### config.mk
export PLATFORM = asap7
export DESIGN_NAME = clk_period_meter_flat
export DESIGN_NICKNAME = d
export VERILOG_FILES = /design/src/rtl/clk_period_meter_if.sv /design/src/rtl/clk_period_meter.sv /design/src/flat_wrapper.sv
export SDC_FILE = /design/constraint.sdc
export NUM_CORES = 1
export LEC_CHECK = 0
export ABC_AREA = 1
export BUFFER_PORTS_ARGS = -buffer_cell BUFx2_ASAP7_75t_R
export CELL_PAD_IN_SITES_DETAIL_PLACEMENT = 1
export CELL_PAD_IN_SITES_GLOBAL_PLACEMENT = 2
export CORE_UTILIZATION = 25
export CORNER = TC
export DETAILED_ROUTE_END_ITERATION = 6
export PLACE_DENSITY_LB_ADDON = 0.1
export SETUP_SLACK_MARGIN = 20.0
export SLEW_MARGIN = 20
export SYNTH_ARGS = -nofsm -noshare
export SYNTH_HDL_FRONTEND = slang
export SYNTH_SLANG_ARGS = --single-unit
### constraint.sdc
# times in ps, capacitances in fF
create_clock -name clock_in -period 295 [get_ports clock_in]
set_input_delay 29.5 -clock clock_in [delete_from_list [all_inputs] [get_ports clock_in]]
set_output_delay 29.5 -clock clock_in [all_outputs]
set_load 0.5 [all_outputs]
### src/rtl/clk_period_meter_if.sv
`timescale 1ns/1ps
// Bundle of the sensed clock input and the measurement results of clk_period_meter.
// The meter is the slave side; whoever drives clk_sense and reads results is the master.
interface clk_period_meter_if #(
   parameter int WIDTH = 16
);
   logic             clk_sense;
   logic [WIDTH-1:0] period;
   logic [WIDTH-1:0] high_time;
   logic             meas_valid;
   logic             locked;
   logic             stalled;

   modport master (
      output clk_sense,
      input  period, high_time, meas_valid, locked, stalled
   );

   modport slave (
      input  clk_sense,
      output period, high_time, meas_valid, locked, stalled
   );
endinterface

### src/rtl/clk_period_meter.sv
`timescale 1ns/1ps
// Measures rise-to-rise period and rise-to-fall high time of a slow signal in clock_in
// cycles, flags a sustained in-tolerance period (locked) and a missing signal (stalled).
module clk_period_meter #(
   parameter int WIDTH    = 16,
   parameter int EXP_DIV  = 10,
   parameter int TOL      = 1,
   parameter int LOCK_CNT = 4
) (
   input  logic              clock_in,
   input  logic              reset,
   clk_period_meter_if.slave mon
);
   localparam int               MW        = $clog2(LOCK_CNT + 1);
   localparam logic [WIDTH:0]   LO_BOUND  = (EXP_DIV > TOL) ? (WIDTH+1)'(EXP_DIV - TOL) : '0;
   localparam logic [WIDTH:0]   HI_BOUND  = (WIDTH+1)'(EXP_DIV + TOL);
   localparam logic [WIDTH-1:0] CNT_MAX   = '1;
   localparam logic [MW-1:0]    LOCK_FULL = MW'(LOCK_CNT);

   typedef enum logic {WAIT_EDGE, MEASURE} state_t;

   state_t           state_q, state_d;
   logic             sync1_q, sync1_d;
   logic             s_sync_q, s_sync_d;
   logic             s_prev_q, s_prev_d;
   logic [WIDTH-1:0] cnt_q, cnt_d;
   logic [WIDTH-1:0] h_cap_q, h_cap_d;
   logic [MW-1:0]    mcount_q, mcount_d;
   logic [WIDTH-1:0] period_q, period_d;
   logic [WIDTH-1:0] high_time_q, high_time_d;
   logic             meas_valid_q, meas_valid_d;
   logic             locked_q, locked_d;
   logic             stalled_q, stalled_d;

   logic             rise;
   logic             fall;
   logic             match;
   logic [MW-1:0]    mcount_inc;

   assign rise       = s_sync_q & ~s_prev_q;
   assign fall       = ~s_sync_q & s_prev_q;
   // Widened by one bit so EXP_DIV+TOL cannot wrap at the top of the counter range.
   assign match      = ({1'b0, cnt_q} >= LO_BOUND) && ({1'b0, cnt_q} <= HI_BOUND);
   assign mcount_inc = (mcount_q == LOCK_FULL) ? LOCK_FULL : mcount_q + 1'b1;

   always_comb begin
      sync1_d      = mon.clk_sense;
      s_sync_d     = sync1_q;
      s_prev_d     = s_sync_q;
      state_d      = state_q;
      cnt_d        = cnt_q;
      h_cap_d      = h_cap_q;
      mcount_d     = mcount_q;
      period_d     = period_q;
      high_time_d  = high_time_q;
      meas_valid_d = 1'b0;
      locked_d     = locked_q;
      stalled_d    = stalled_q;

      case (state_q)
         WAIT_EDGE: begin
            if (rise) begin
               cnt_d     = {{(WIDTH-1){1'b0}}, 1'b1};
               stalled_d = 1'b0;
               state_d   = MEASURE;
            end
         end
         MEASURE: begin
            // A rise always closes the measurement, even when the counter is saturated.
            if (rise) begin
               period_d     = cnt_q;
               high_time_d  = h_cap_q;
               meas_valid_d = 1'b1;
               cnt_d        = {{(WIDTH-1){1'b0}}, 1'b1};
               if (match) begin
                  mcount_d = mcount_inc;
                  locked_d = (mcount_inc == LOCK_FULL);
               end else begin
                  mcount_d = '0;
                  locked_d = 1'b0;
               end
            end else if (cnt_q == CNT_MAX) begin
               stalled_d = 1'b1;
               locked_d  = 1'b0;
               mcount_d  = '0;
               state_d   = WAIT_EDGE;
            end else begin
               cnt_d = cnt_q + 1'b1;
               if (fall) begin
                  h_cap_d = cnt_q;
               end
            end
         end
      endcase
   end

   always_ff @(posedge clock_in or posedge reset) begin
      if (reset) begin
         state_q      <= WAIT_EDGE;
         sync1_q      <= 1'b0;
         s_sync_q     <= 1'b0;
         s_prev_q     <= 1'b0;
         cnt_q        <= '0;
         h_cap_q      <= '0;
         mcount_q     <= '0;
         period_q     <= '0;
         high_time_q  <= '0;
         meas_valid_q <= 1'b0;
         locked_q     <= 1'b0;
         stalled_q    <= 1'b0;
      end else begin
         state_q      <= state_d;
         sync1_q      <= sync1_d;
         s_sync_q     <= s_sync_d;
         s_prev_q     <= s_prev_d;
         cnt_q        <= cnt_d;
         h_cap_q      <= h_cap_d;
         mcount_q     <= mcount_d;
         period_q     <= period_d;
         high_time_q  <= high_time_d;
         meas_valid_q <= meas_valid_d;
         locked_q     <= locked_d;
         stalled_q    <= stalled_d;
      end
   end

   assign mon.period     = period_q;
   assign mon.high_time  = high_time_q;
   assign mon.meas_valid = meas_valid_q;
   assign mon.locked     = locked_q;
   assign mon.stalled    = stalled_q;

endmodule

### src/flat_wrapper.sv
// flat-port wrapper written by rule: the top's interface ports become plain ports
module clk_period_meter_flat 
#(
   parameter int WIDTH    = 16,
   parameter int EXP_DIV  = 10,
   parameter int TOL      = 1,
   parameter int LOCK_CNT = 4
)
  (clock_in, reset, mon_clk_sense, mon_period, mon_high_time, mon_meas_valid, mon_locked, mon_stalled);
  clk_period_meter_if #(.WIDTH(WIDTH)) mon_i ();
  input  logic clock_in;
  input  logic reset;
  input wire logic [$bits(mon_i.clk_sense)-1:0] mon_clk_sense;
  output wire logic [$bits(mon_i.period)-1:0] mon_period;
  output wire logic [$bits(mon_i.high_time)-1:0] mon_high_time;
  output wire logic [$bits(mon_i.meas_valid)-1:0] mon_meas_valid;
  output wire logic [$bits(mon_i.locked)-1:0] mon_locked;
  output wire logic [$bits(mon_i.stalled)-1:0] mon_stalled;
  assign mon_i.clk_sense = mon_clk_sense;
  assign mon_period = mon_i.period;
  assign mon_high_time = mon_i.high_time;
  assign mon_meas_valid = mon_i.meas_valid;
  assign mon_locked = mon_i.locked;
  assign mon_stalled = mon_i.stalled;
  clk_period_meter #(.WIDTH(WIDTH), .EXP_DIV(EXP_DIV), .TOL(TOL), .LOCK_CNT(LOCK_CNT)) u_core (.clock_in(clock_in), .reset(reset), .mon(mon_i));
endmodule
Word level (Yosys, flattened, before mapping)
Cells that the tools add are included.

word-level totals
  logic and storage cells = 57
  bits in registers = 74

operators by class
  reductions and logical operators = 7
  magnitude comparators = 2
  bitwise operators = 7
  multiplexer cells = 20
  add/sub/neg operators = 2
  equal/unequal tests = 7

operators by type and width
  operator               number
  $mux 16                3
  $pmux 16 s2            1
  $add 16x1->16 const B  1
  $eq 16x16->1 const B   1
  $ge 16x4->1 const B    1
  $le 16x4->1 const B    1
  $mux 3                 4
  $mux 1                 10
  $eq 3x3->1 const B     2
  $reduce_and 2->1       3
  $not 1->1              5
  $ne 2x2->1 const B     2
  $pmux 1 s2             2
  $reduce_and 4->1       1
  $add 3x1->3 const B    1
  $ne 3x3->1 const B     1
  $reduce_and 3->1       1
  $and 1x1->1            2
  $ne 2x1->1 const B     1
  $reduce_bool 2->1      1
  $logic_and 1x1->1      1

Logic depth before layout (Yosys ltp)
Gate-level depths: netlist of run 1.

  depth after elaboration = 5
  gate-level depth with buffers = 10

Least setup slack after synthesis of run 1
No wires, ideal clock.

  kind = register to register
  from = register u_core.cnt_q[1]
  to = register u_core.h_cap_q[0]
  setup slack = 4.7 ps
  arrival = 268.7 ps
  stages on the path, launching flop included = 10
  setup time = 21.6 ps
  cells stage by stage = DFFASRHQNx1 NOR2x2 NAND2x2 NOR2x2 AOI21x1 BUFx6f NAND2x2 BUFx12f NAND2x2 NAND2x2

on the way
  longest elaborated chain between the ends = 3

ends and longest elaborated chain
  what                               RTL line                 RTL
  from (decl)                        clk_period_meter.sv:26   logic [WIDTH-1:0] cnt_q, cnt_d;
  from (signal assigned)             clk_period_meter.sv:116  cnt_q <= cnt_d;
  $eq 16x16->1                       clk_period_meter.sv:82   end else if (cnt_q == CNT_MAX) begin
  $not 1->1 (no source line)         --
  $reduce_and 4->1 (no source line)  --
  to (signal assigned)               clk_period_meter.sv:117  h_cap_q <= h_cap_d;
  to (decl)                          clk_period_meter.sv:27   logic [WIDTH-1:0] h_cap_q, h_cap_d;

No other way between the ends.
A chain may end at the register's enable or synchronous reset.

Worst setup path in the final report of run 1
  from = register u_core.s_sync_q, in the netlist u_core.s_prev_d
  to = register u_core.period_q[9], in the netlist u_core.mon.period[9]

on the way
  longest elaborated chain between the ends = 2

ends and longest elaborated chain
  what                               RTL line                 RTL
  from (decl)                        clk_period_meter.sv:24   logic s_sync_q, s_sync_d;
  from (signal assigned)             clk_period_meter.sv:114  s_sync_q <= s_sync_d;
  $and 1x1->1                        clk_period_meter.sv:40   assign rise = s_sync_q & ~s_prev_q;
  $reduce_and 2->1 (no source line)  --
  to (signal assigned)               clk_period_meter.sv:119  period_q <= period_d;
  to (decl)                          clk_period_meter.sv:29   logic [WIDTH-1:0] period_q, period_d;

No other way between the ends.

==> results by group, run 1 <==
STA
  • Pins Over Slew Limit: 0
  • PnR worst setup slack: 30.6 ps
  • Relative slew slack: 0.569
  • Min cycle time layout: 264 ps
  • Final hold vios: 0
  • Fmax: 3780 MHz
  • Setup violations, final: 0
  • Final period util: 0.896
  • Post-route setup TNS: 0 ps
  • RSZ-0062 raised after global routing: no
  • Clock skew: 4.30 ps
  • Slew @ Worst Pin: 138 ps

Routing
  • Post-route DRC: 0
  • Post-DRT Antenna Nets: 0
  • Initial DRT Pass Iterations: 4
  • DR vias: 3,748
  • DR WL/cell: 1.81 um
  • Vias per inst: 5.43
  • WL final: 1250 um
  • Iteration-0 DRC Markers: 76

Setup path
  • CP delay by family, top: flip-flops
  • Crit-path max FO: 65
  • Crit path DAT: 324 ps
  • Crit path max-delay cell type: DFFASRHQNx1
  • Startpoint types: flop
  • Max incr delay on CP: 75 ps
  • Sum of buffers and inverters on the critical path: 2
  • Critical path class: flop to flop
  • Critical path cell sequence: INVx2 -> AND3x1 -> BUFx24 -> NOR2x1 -> AO21x1
  • CP Capture Type: flop
  • Data required time of the worst path: 355 ps

Clock tree
  • Clk pin slew, worst setup/hold paths: 28 ps
  • TritonCTS Buffers: 9
  • Clock Latency Late Sink: 65 ps
  • Clock Sinks: 74
  • H-tree depth: 3
  • CTS Root Cell: BUFx4
  • Clk buf depth: 2
  • CTS tree: built

Place
  • Placement Setup Slack: 23.3 ps
  • Number of I/O port buffers: 37
  • Hpwl dp: 910 um
  • Final Wtd Congestion: 0.551

Floorplanning
  • Full die area: 312 um^2
  • Die X: 17.7 um
  • Die H: 17.7 um
  • Site Rows: 57
  • CORE AREA: 240 um^2
  • Initial Utilization: 0.255
  • IO Pins: 38

Global route
  • Total gr overflow: 0
  • Gr usage total: 0.0526
  • Number of global-route vias before repair: 3,777
  • Pin count of the biggest net entering global routing: 75
  • First-pass GRT wire length: 2010 um

Power
  • Pleak: 54.8 nW
  • Tot Pwr: 664 uW
  • Pwr/cell area: 8920 nW/um^2
  • Max VDD drop: 0.00208 V

Synthesis
  • Fraction of the mapped netlist area in simple logic gates: 0.311
  • Post-synthesis compound-gate area fraction: 0.127
  • Cell variety after synth: 25
  • Synthesized area per cell: 0.141 um^2
  • Total number of yosys warnings: 1
  • Largest family of logic cells by synthesized area: simple AND/OR/NAND/NOR gates
  • FF+latch count, synth: 74
  • Register area share after synthesis: 0.457
  • Adder-cell share of the synthesized area: 0
  • Mapped Area: 61.3 um^2
  • XOR/XNOR Fraction of Synth Area: 0.00785
  • Syn Inst Count: 436

Finish
  • Antenna fix cells: 0
  • Fin nets: 574
  • Layout Area Growth over Synthesis: 21.3%
  • Share of post-route cells with drive strength above 1: 0.231

Job
  • Max-cap viol count: 0

Run status
  • Status: finished clean

Worst hold path
  • Hold crit path type: input port to async pin
==> sequential cells by signal, indices dropped and copies added, names as in the netlist <==
| register | cells |
|---|---|
| u_core.cnt_q | 16 |
| u_core.h_cap_q | 16 |
| u_core.mon.high_time | 16 |
| u_core.mon.period | 16 |
| u_core.mcount_q | 3 |
| u_core.mon.locked | 1 |
| u_core.mon.meas_valid | 1 |
| u_core.mon.stalled | 1 |
| u_core.s_prev_d | 1 |
| u_core.s_prev_q | 1 |
| u_core.s_sync_d | 1 |
| u_core.state_q | 1 |
==> worst min-delay path: stages <==
cell and delay (ps):
BUFx2 15, BUFx2 18, INVx2 6, BUFx6f 45
==> logic make-up after synthesis <==
| family | after synthesis |
|---|---|
| compound gates | 77 |
| xor+xnor | 3 |
| buf+inv | 102 |
| flops | 74 |
| other cells | 1 |
| simple gates | 179 |
==> report_power, final <==
group / internal, mW / switching [mW]
Clock: 0.0939 / 0.123
Sequential: 0.233 / 0.0233
Combinational: 0.0783 / 0.112
==> placed cells by master, fill, tap and decap left out, types with 2 or more instances in the layout <==
master and instances:
XOR2x2 3, OA21x2 4, INVx2 3, INVx1 75, DFFASRHQNx1 74, BUFx10 3, BUFx2 41, BUFx6f 2
NOR3x1 3, CKINVDCx5p33 2, NOR2x1 58, NAND3x1 24, BUFx4 9, OAI21x1 27, AOI21x1 7, NAND2x1 58
NOR2x2 4, OR3x1 3, TIEHIx1 74, AND2x2 7, NAND2x2 20, BUFx3 28, INVx5 2, AO21x1 38
==> stage by stage <==
step / utilization / area [um^2] / cells / hold WS, ps
final: 0.310 / 74.4 / 690 / 10.9
after global routing: 0.310 / 74.4 / 690 / 8.21
after CTS: 0.306 / 73.5 / 682 / 8.26
after detailed placement: 0.295 / 70.9 / 662 / 35.0
after global placement: 0.295 / 70.9 / 662 / 35.1
after floorplan: - / 64.5 / 509 / 19.1
==> cell type report <==
cell class	count	area [um^2]
Fill cell	1363	166
Sequential cell	74	28.1
Multi-Input combinational cell	259	27.3
Timing Repair Buffer	75	6.75
Inverter	78	3.46
Tap cell	114	3.32
Tie cell	74	3.24
Clock buffer	11	1.33
Clock inverter	5	0.919
==> metal layers <==
| metal | wire length, um | global-route usage | vias up |
|---|---|---|---|
| M6 | 0 | 0 | 0 |
| M7 | 0 | 0 | - |
| M1 | - | - | 1515 |
| M4 | 43 | 0.0124 | 33 |
| M5 | 35 | 0.0181 | 0 |
| M3 | 599 | 0.103 | 81 |
| M2 | 569 | 0.124 | 2119 |
==> synthesized netlist by cell type, drive strengths merged <==
library cell,instances,area (um^2)
AND2,7,0.612
AND3,1,0.0875
AND4,1,0.102
AO21,38,3.32
AOI21,7,0.816
BUF,24,2.46
DFFASRHQN,74,28.1
INV,78,3.43
NAND2,78,7.99
NAND3,24,3.85
NOR2,62,5.66
NOR3,3,0.481
OA21,4,0.408
OA211,1,0.117
OAI21,27,3.15
OR3,3,0.262
TIEHI,1,0.0437
XOR2,3,0.481
==> worst paths after layout <==
kind	cells after the start	slack (ps)	from	to
worst max-delay path	5	31	u_core.s_prev_d$_DFF_PP0_	u_core.mon.period[9]$_DFFE_PP0P_
worst min-delay path	4	11	reset	u_core.mon.meas_valid$_DFF_PP0_
worst max register to register	5	31	u_core.s_prev_d$_DFF_PP0_	u_core.mon.period[9]$_DFFE_PP0P_
worst min register to register	1	47	u_core.s_sync_d$_DFF_PP0_	u_core.s_prev_d$_DFF_PP0_
max in group asynchronous	4	239	reset	u_core.cnt_q[14]$_DFFE_PP0P_
min in group clock_in	4	12	mon_clk_sense	u_core.s_sync_d$_DFF_PP0_
==> what timing repair did <==
| item | CTS | global route |
|---|---|---|
| resized for setup | 0 | 5 |
| endpoints found under the hold margin | 15 | 0 |
| hold buffers | 4 | 0 |
| setup endpoints to repair | 0 | 28 |
| setup buffers | 0 | 7 |
No activity file was read; power rests on OpenSTA's default activity.
==> inputs of run 2 (changes only) <==
Settings changed: ABC_AREA 1 to unset, ABC_CLOCK_PERIOD_IN_PS set to 295, CELL_PAD_IN_SITES_DETAIL_PLACEMENT 1 to unset, CELL_PAD_IN_SITES_GLOBAL_PLACEMENT 2 to unset, PLACE_DENSITY_LB_ADDON 0.1 to unset.
==> run 2 against run 1 <==
Against the previous run: wire length fell by 22%; area after synthesis is 17% lower; clock power fell by 4%; total power is 3.4% higher; fmax fell by 7.0%; critical path type unchanged.
==> results by group, run 2 <==
Run status
  • Status: finished clean

Floorplanning
  • Site Rows: 52
  • Die X: 16.2 um
  • CORE AREA: 199 um^2
  • IO Pins: 38
  • Initial Utilization: 0.254
  • Die H: 16.2 um
  • Full die area: 264 um^2

Routing
  • Post-DRT Antenna Nets: 0
  • WL final: 972 um
  • Post-route DRC: 0
  • WL M4: 80 um
  • Vias per inst: 5.74
  • DR WL/cell: 1.66 um
  • WL M2: 392 um
  • Initial DRT Pass Iterations: 4
  • DR vias: 3,367
  • DR WL M3: 480 um
  • Iteration-0 DRC Markers: 92

Synthesis
  • Most common cell in the netlist: DFFASRHQNx1
  • Cell taking the most area after synthesis: DFFASRHQNx1
  • Ys async rst share: 1.00
  • Syn Inst Count: 328
  • Synth top area share: 0.553
  • Mapped Area: 50.7 um^2
  • Cell variety after synth: 28
  • Synth area leaders: DFFASRHQNx1 55%, OA21x2 7.4%, NAND2x1 6.7%
  • Most used flip-flop cell after synthesis: DFFASRHQNx1
  • Total number of yosys warnings: 1
  • FF+latch count, synth: 74
  • Commonest cells post-synth: 74 x DFFASRHQNx1, 45 x INVx1, 39 x NAND2x1
  • Register area share after synthesis: 0.553
  • Synthesized area per cell: 0.155 um^2

Setup path
  • Data required time of the worst path: 343 ps
  • Critical R2R Launch: u_core.cnt_q[3]$_DFFE_PP0P_
  • Register-to-Register Setup Slack: 11 ps
  • Startpoint types: flop
  • Crit path launch: u_core.cnt_q[3]$_DFFE_PP0P_
  • Crit path DAT: 332 ps
  • CP Capture Type: flop
  • Critical path class: flop to flop
  • Crit-path max FO: 5

Clock tree
  • CTS Root Cell: BUFx4
  • Clk buf depth: 2
  • H-tree depth: 3
  • Clk pin slew, worst setup/hold paths: 24 ps
  • TritonCTS Buffers: 9
  • CTS tree: built
  • Clock Latency Late Sink: 65 ps
  • Clock Sinks: 74

Finish
  • Area of the multi-input gates: 19.2 um^2
  • Most frequent cells in the layout: 74 x DFFASRHQNx1, 74 x TIEHIx1, 43 x INVx1, 43 x BUFx2, 39 x NAND2x1
  • Share of post-route cells with drive strength above 1: 0.393
  • Fin nets: 482
  • Antenna fix cells: 0
  • Register area: 28.1 um^2
  • Layout Area Growth over Synthesis: 27.7%
  • Filler Cells Inserted: 893

Power
  • Max VDD drop: 0.00260 V
  • Pwr/cell area: 10,600 nW/um^2
  • Tot Pwr: 686 uW
  • Pleak: 47.2 nW

STA
  • RSZ-0062 raised after global routing: yes
  • Pins Over Slew Limit: 0
  • Setup violations, final: 0
  • PnR worst setup slack: 10.8 ps
  • Fmax: 3520 MHz
  • Slew @ Worst Pin: 119 ps
  • Final period util: 0.963
  • Min cycle time layout: 284 ps
  • Clock skew: 4.55 ps
  • Relative slew slack: 0.628
  • Final hold vios: 0

Job
  • Max-cap viol count: 0

Worst hold path
  • Hold crit path type: input port to flop
  • Hold wc startpoint: mon_clk_sense

Global route
  • Gr usage total: 0.0463
  • Number of global-route vias before repair: 3,097
  • Total gr overflow: 0
  • First-pass GRT wire length: 1550 um
  • Pin count of the biggest net entering global routing: 50

Place
  • Number of I/O port buffers: 37
  • Hpwl dp: 713 um
  • Placement Setup Slack: 1.69 ps
  • Final Wtd Congestion: 0.547
run 2: cell count changes after synthesis, moves of 9 or more:
cell	change
OA21x2	+33
NOR2x1	-54
AND2x2	+14
OAI21x1	-20
AOI21x1	+9
INVx1	-32
BUFx3	-9
NAND3x1	-24
NAND2x2	-20
AO21x1	-30
NAND2x1	-19
run 2: report_power, final:
part	internal [mW]	total [mW]	switching, mW
Combinational	0.0879	0.167	0.0795
Clock	0.105	0.208	0.104
Sequential	0.289	0.311	0.0219
Total	0.481	0.686	0.205
run 2: metal layers:
layer,global-route usage,vias up,part of all wire
M7,0,-,0
M6,0,0,0.0021
M5,0.00915,2,0.016
M4,0.0224,27,0.082
M3,0.0908,164,0.49
M2,0.104,1890,0.40
M1,-,1284,-
run 2: critical path: stages (launching register included):
cell and delay, ps:
DFFASRHQNx1 64, OR4x1 52, OR4x2 56, OR5x1 53, NAND2x1 14, AND3x2 28
run 2: final cells by class:
cell class | count | area share
Clock buffer | 13 | 0.0248
Clock inverter | 2 | 0.00315
Inverter | 45 | 0.0308
Multi-Input combinational cell | 189 | 0.297
Sequential cell | 74 | 0.433
Tap cell | 104 | 0.0468
Tie cell | 74 | 0.0500
Timing Repair Buffer | 86 | 0.115
run 2: worst paths after layout:
kind                                                            end  cells after the start
worst min-delay path                      u_core.s_sync_d$_DFF_PP0_                      4
max in group asynchronous               u_core.cnt_q[0]$_DFFE_PP0P_                      5
worst min register to register            u_core.s_prev_d$_DFF_PP0_                      1
min in group asynchronous       u_core.mon.high_time[9]$_DFFE_PP0P_                      4
worst max register to register         u_core.cnt_q[13]$_DFFE_PP0P_                      5
worst max-delay path                   u_core.cnt_q[13]$_DFFE_PP0P_                      5
run 2: logic make-up after synthesis:
logic type / after synthesis / share of synthesized area
flops: 74 / 0.553
compound gates: 78 / 0.166
xor+xnor: 7 / 0.0221
other cells: 1 / 0.000862
simple gates: 104 / 0.187
buf+inv: 64 / 0.0707
run 2: through the flow:
step / instance area, um^2 / TNS (ps) / utilization / std cells / hold slack (ps)
2_1_floorplan: 54.0 / -39.3 / - / 401 / 19.1
3_3_place_gp: 60.8 / 0 / 0.305 / 550 / 35.2
3_5_place_dp: 60.8 / 0 / 0.305 / 550 / 35.1
4_1_cts: 64.2 / 0 / 0.322 / 583 / 1.84
5_1_grt: 64.8 / 0 / 0.325 / 587 / 11.6
6_report: 64.8 / 0 / 0.325 / 587 / 14.8
run 2: repair_timing:
action                     in CTS  in global routing
hold endpoints to repair       26                  2
setup buffers                  14                  3
resized for setup               3                  2
pin swaps                      14                  8
setup endpoints to repair      29                 43
hold buffers                    4                  1
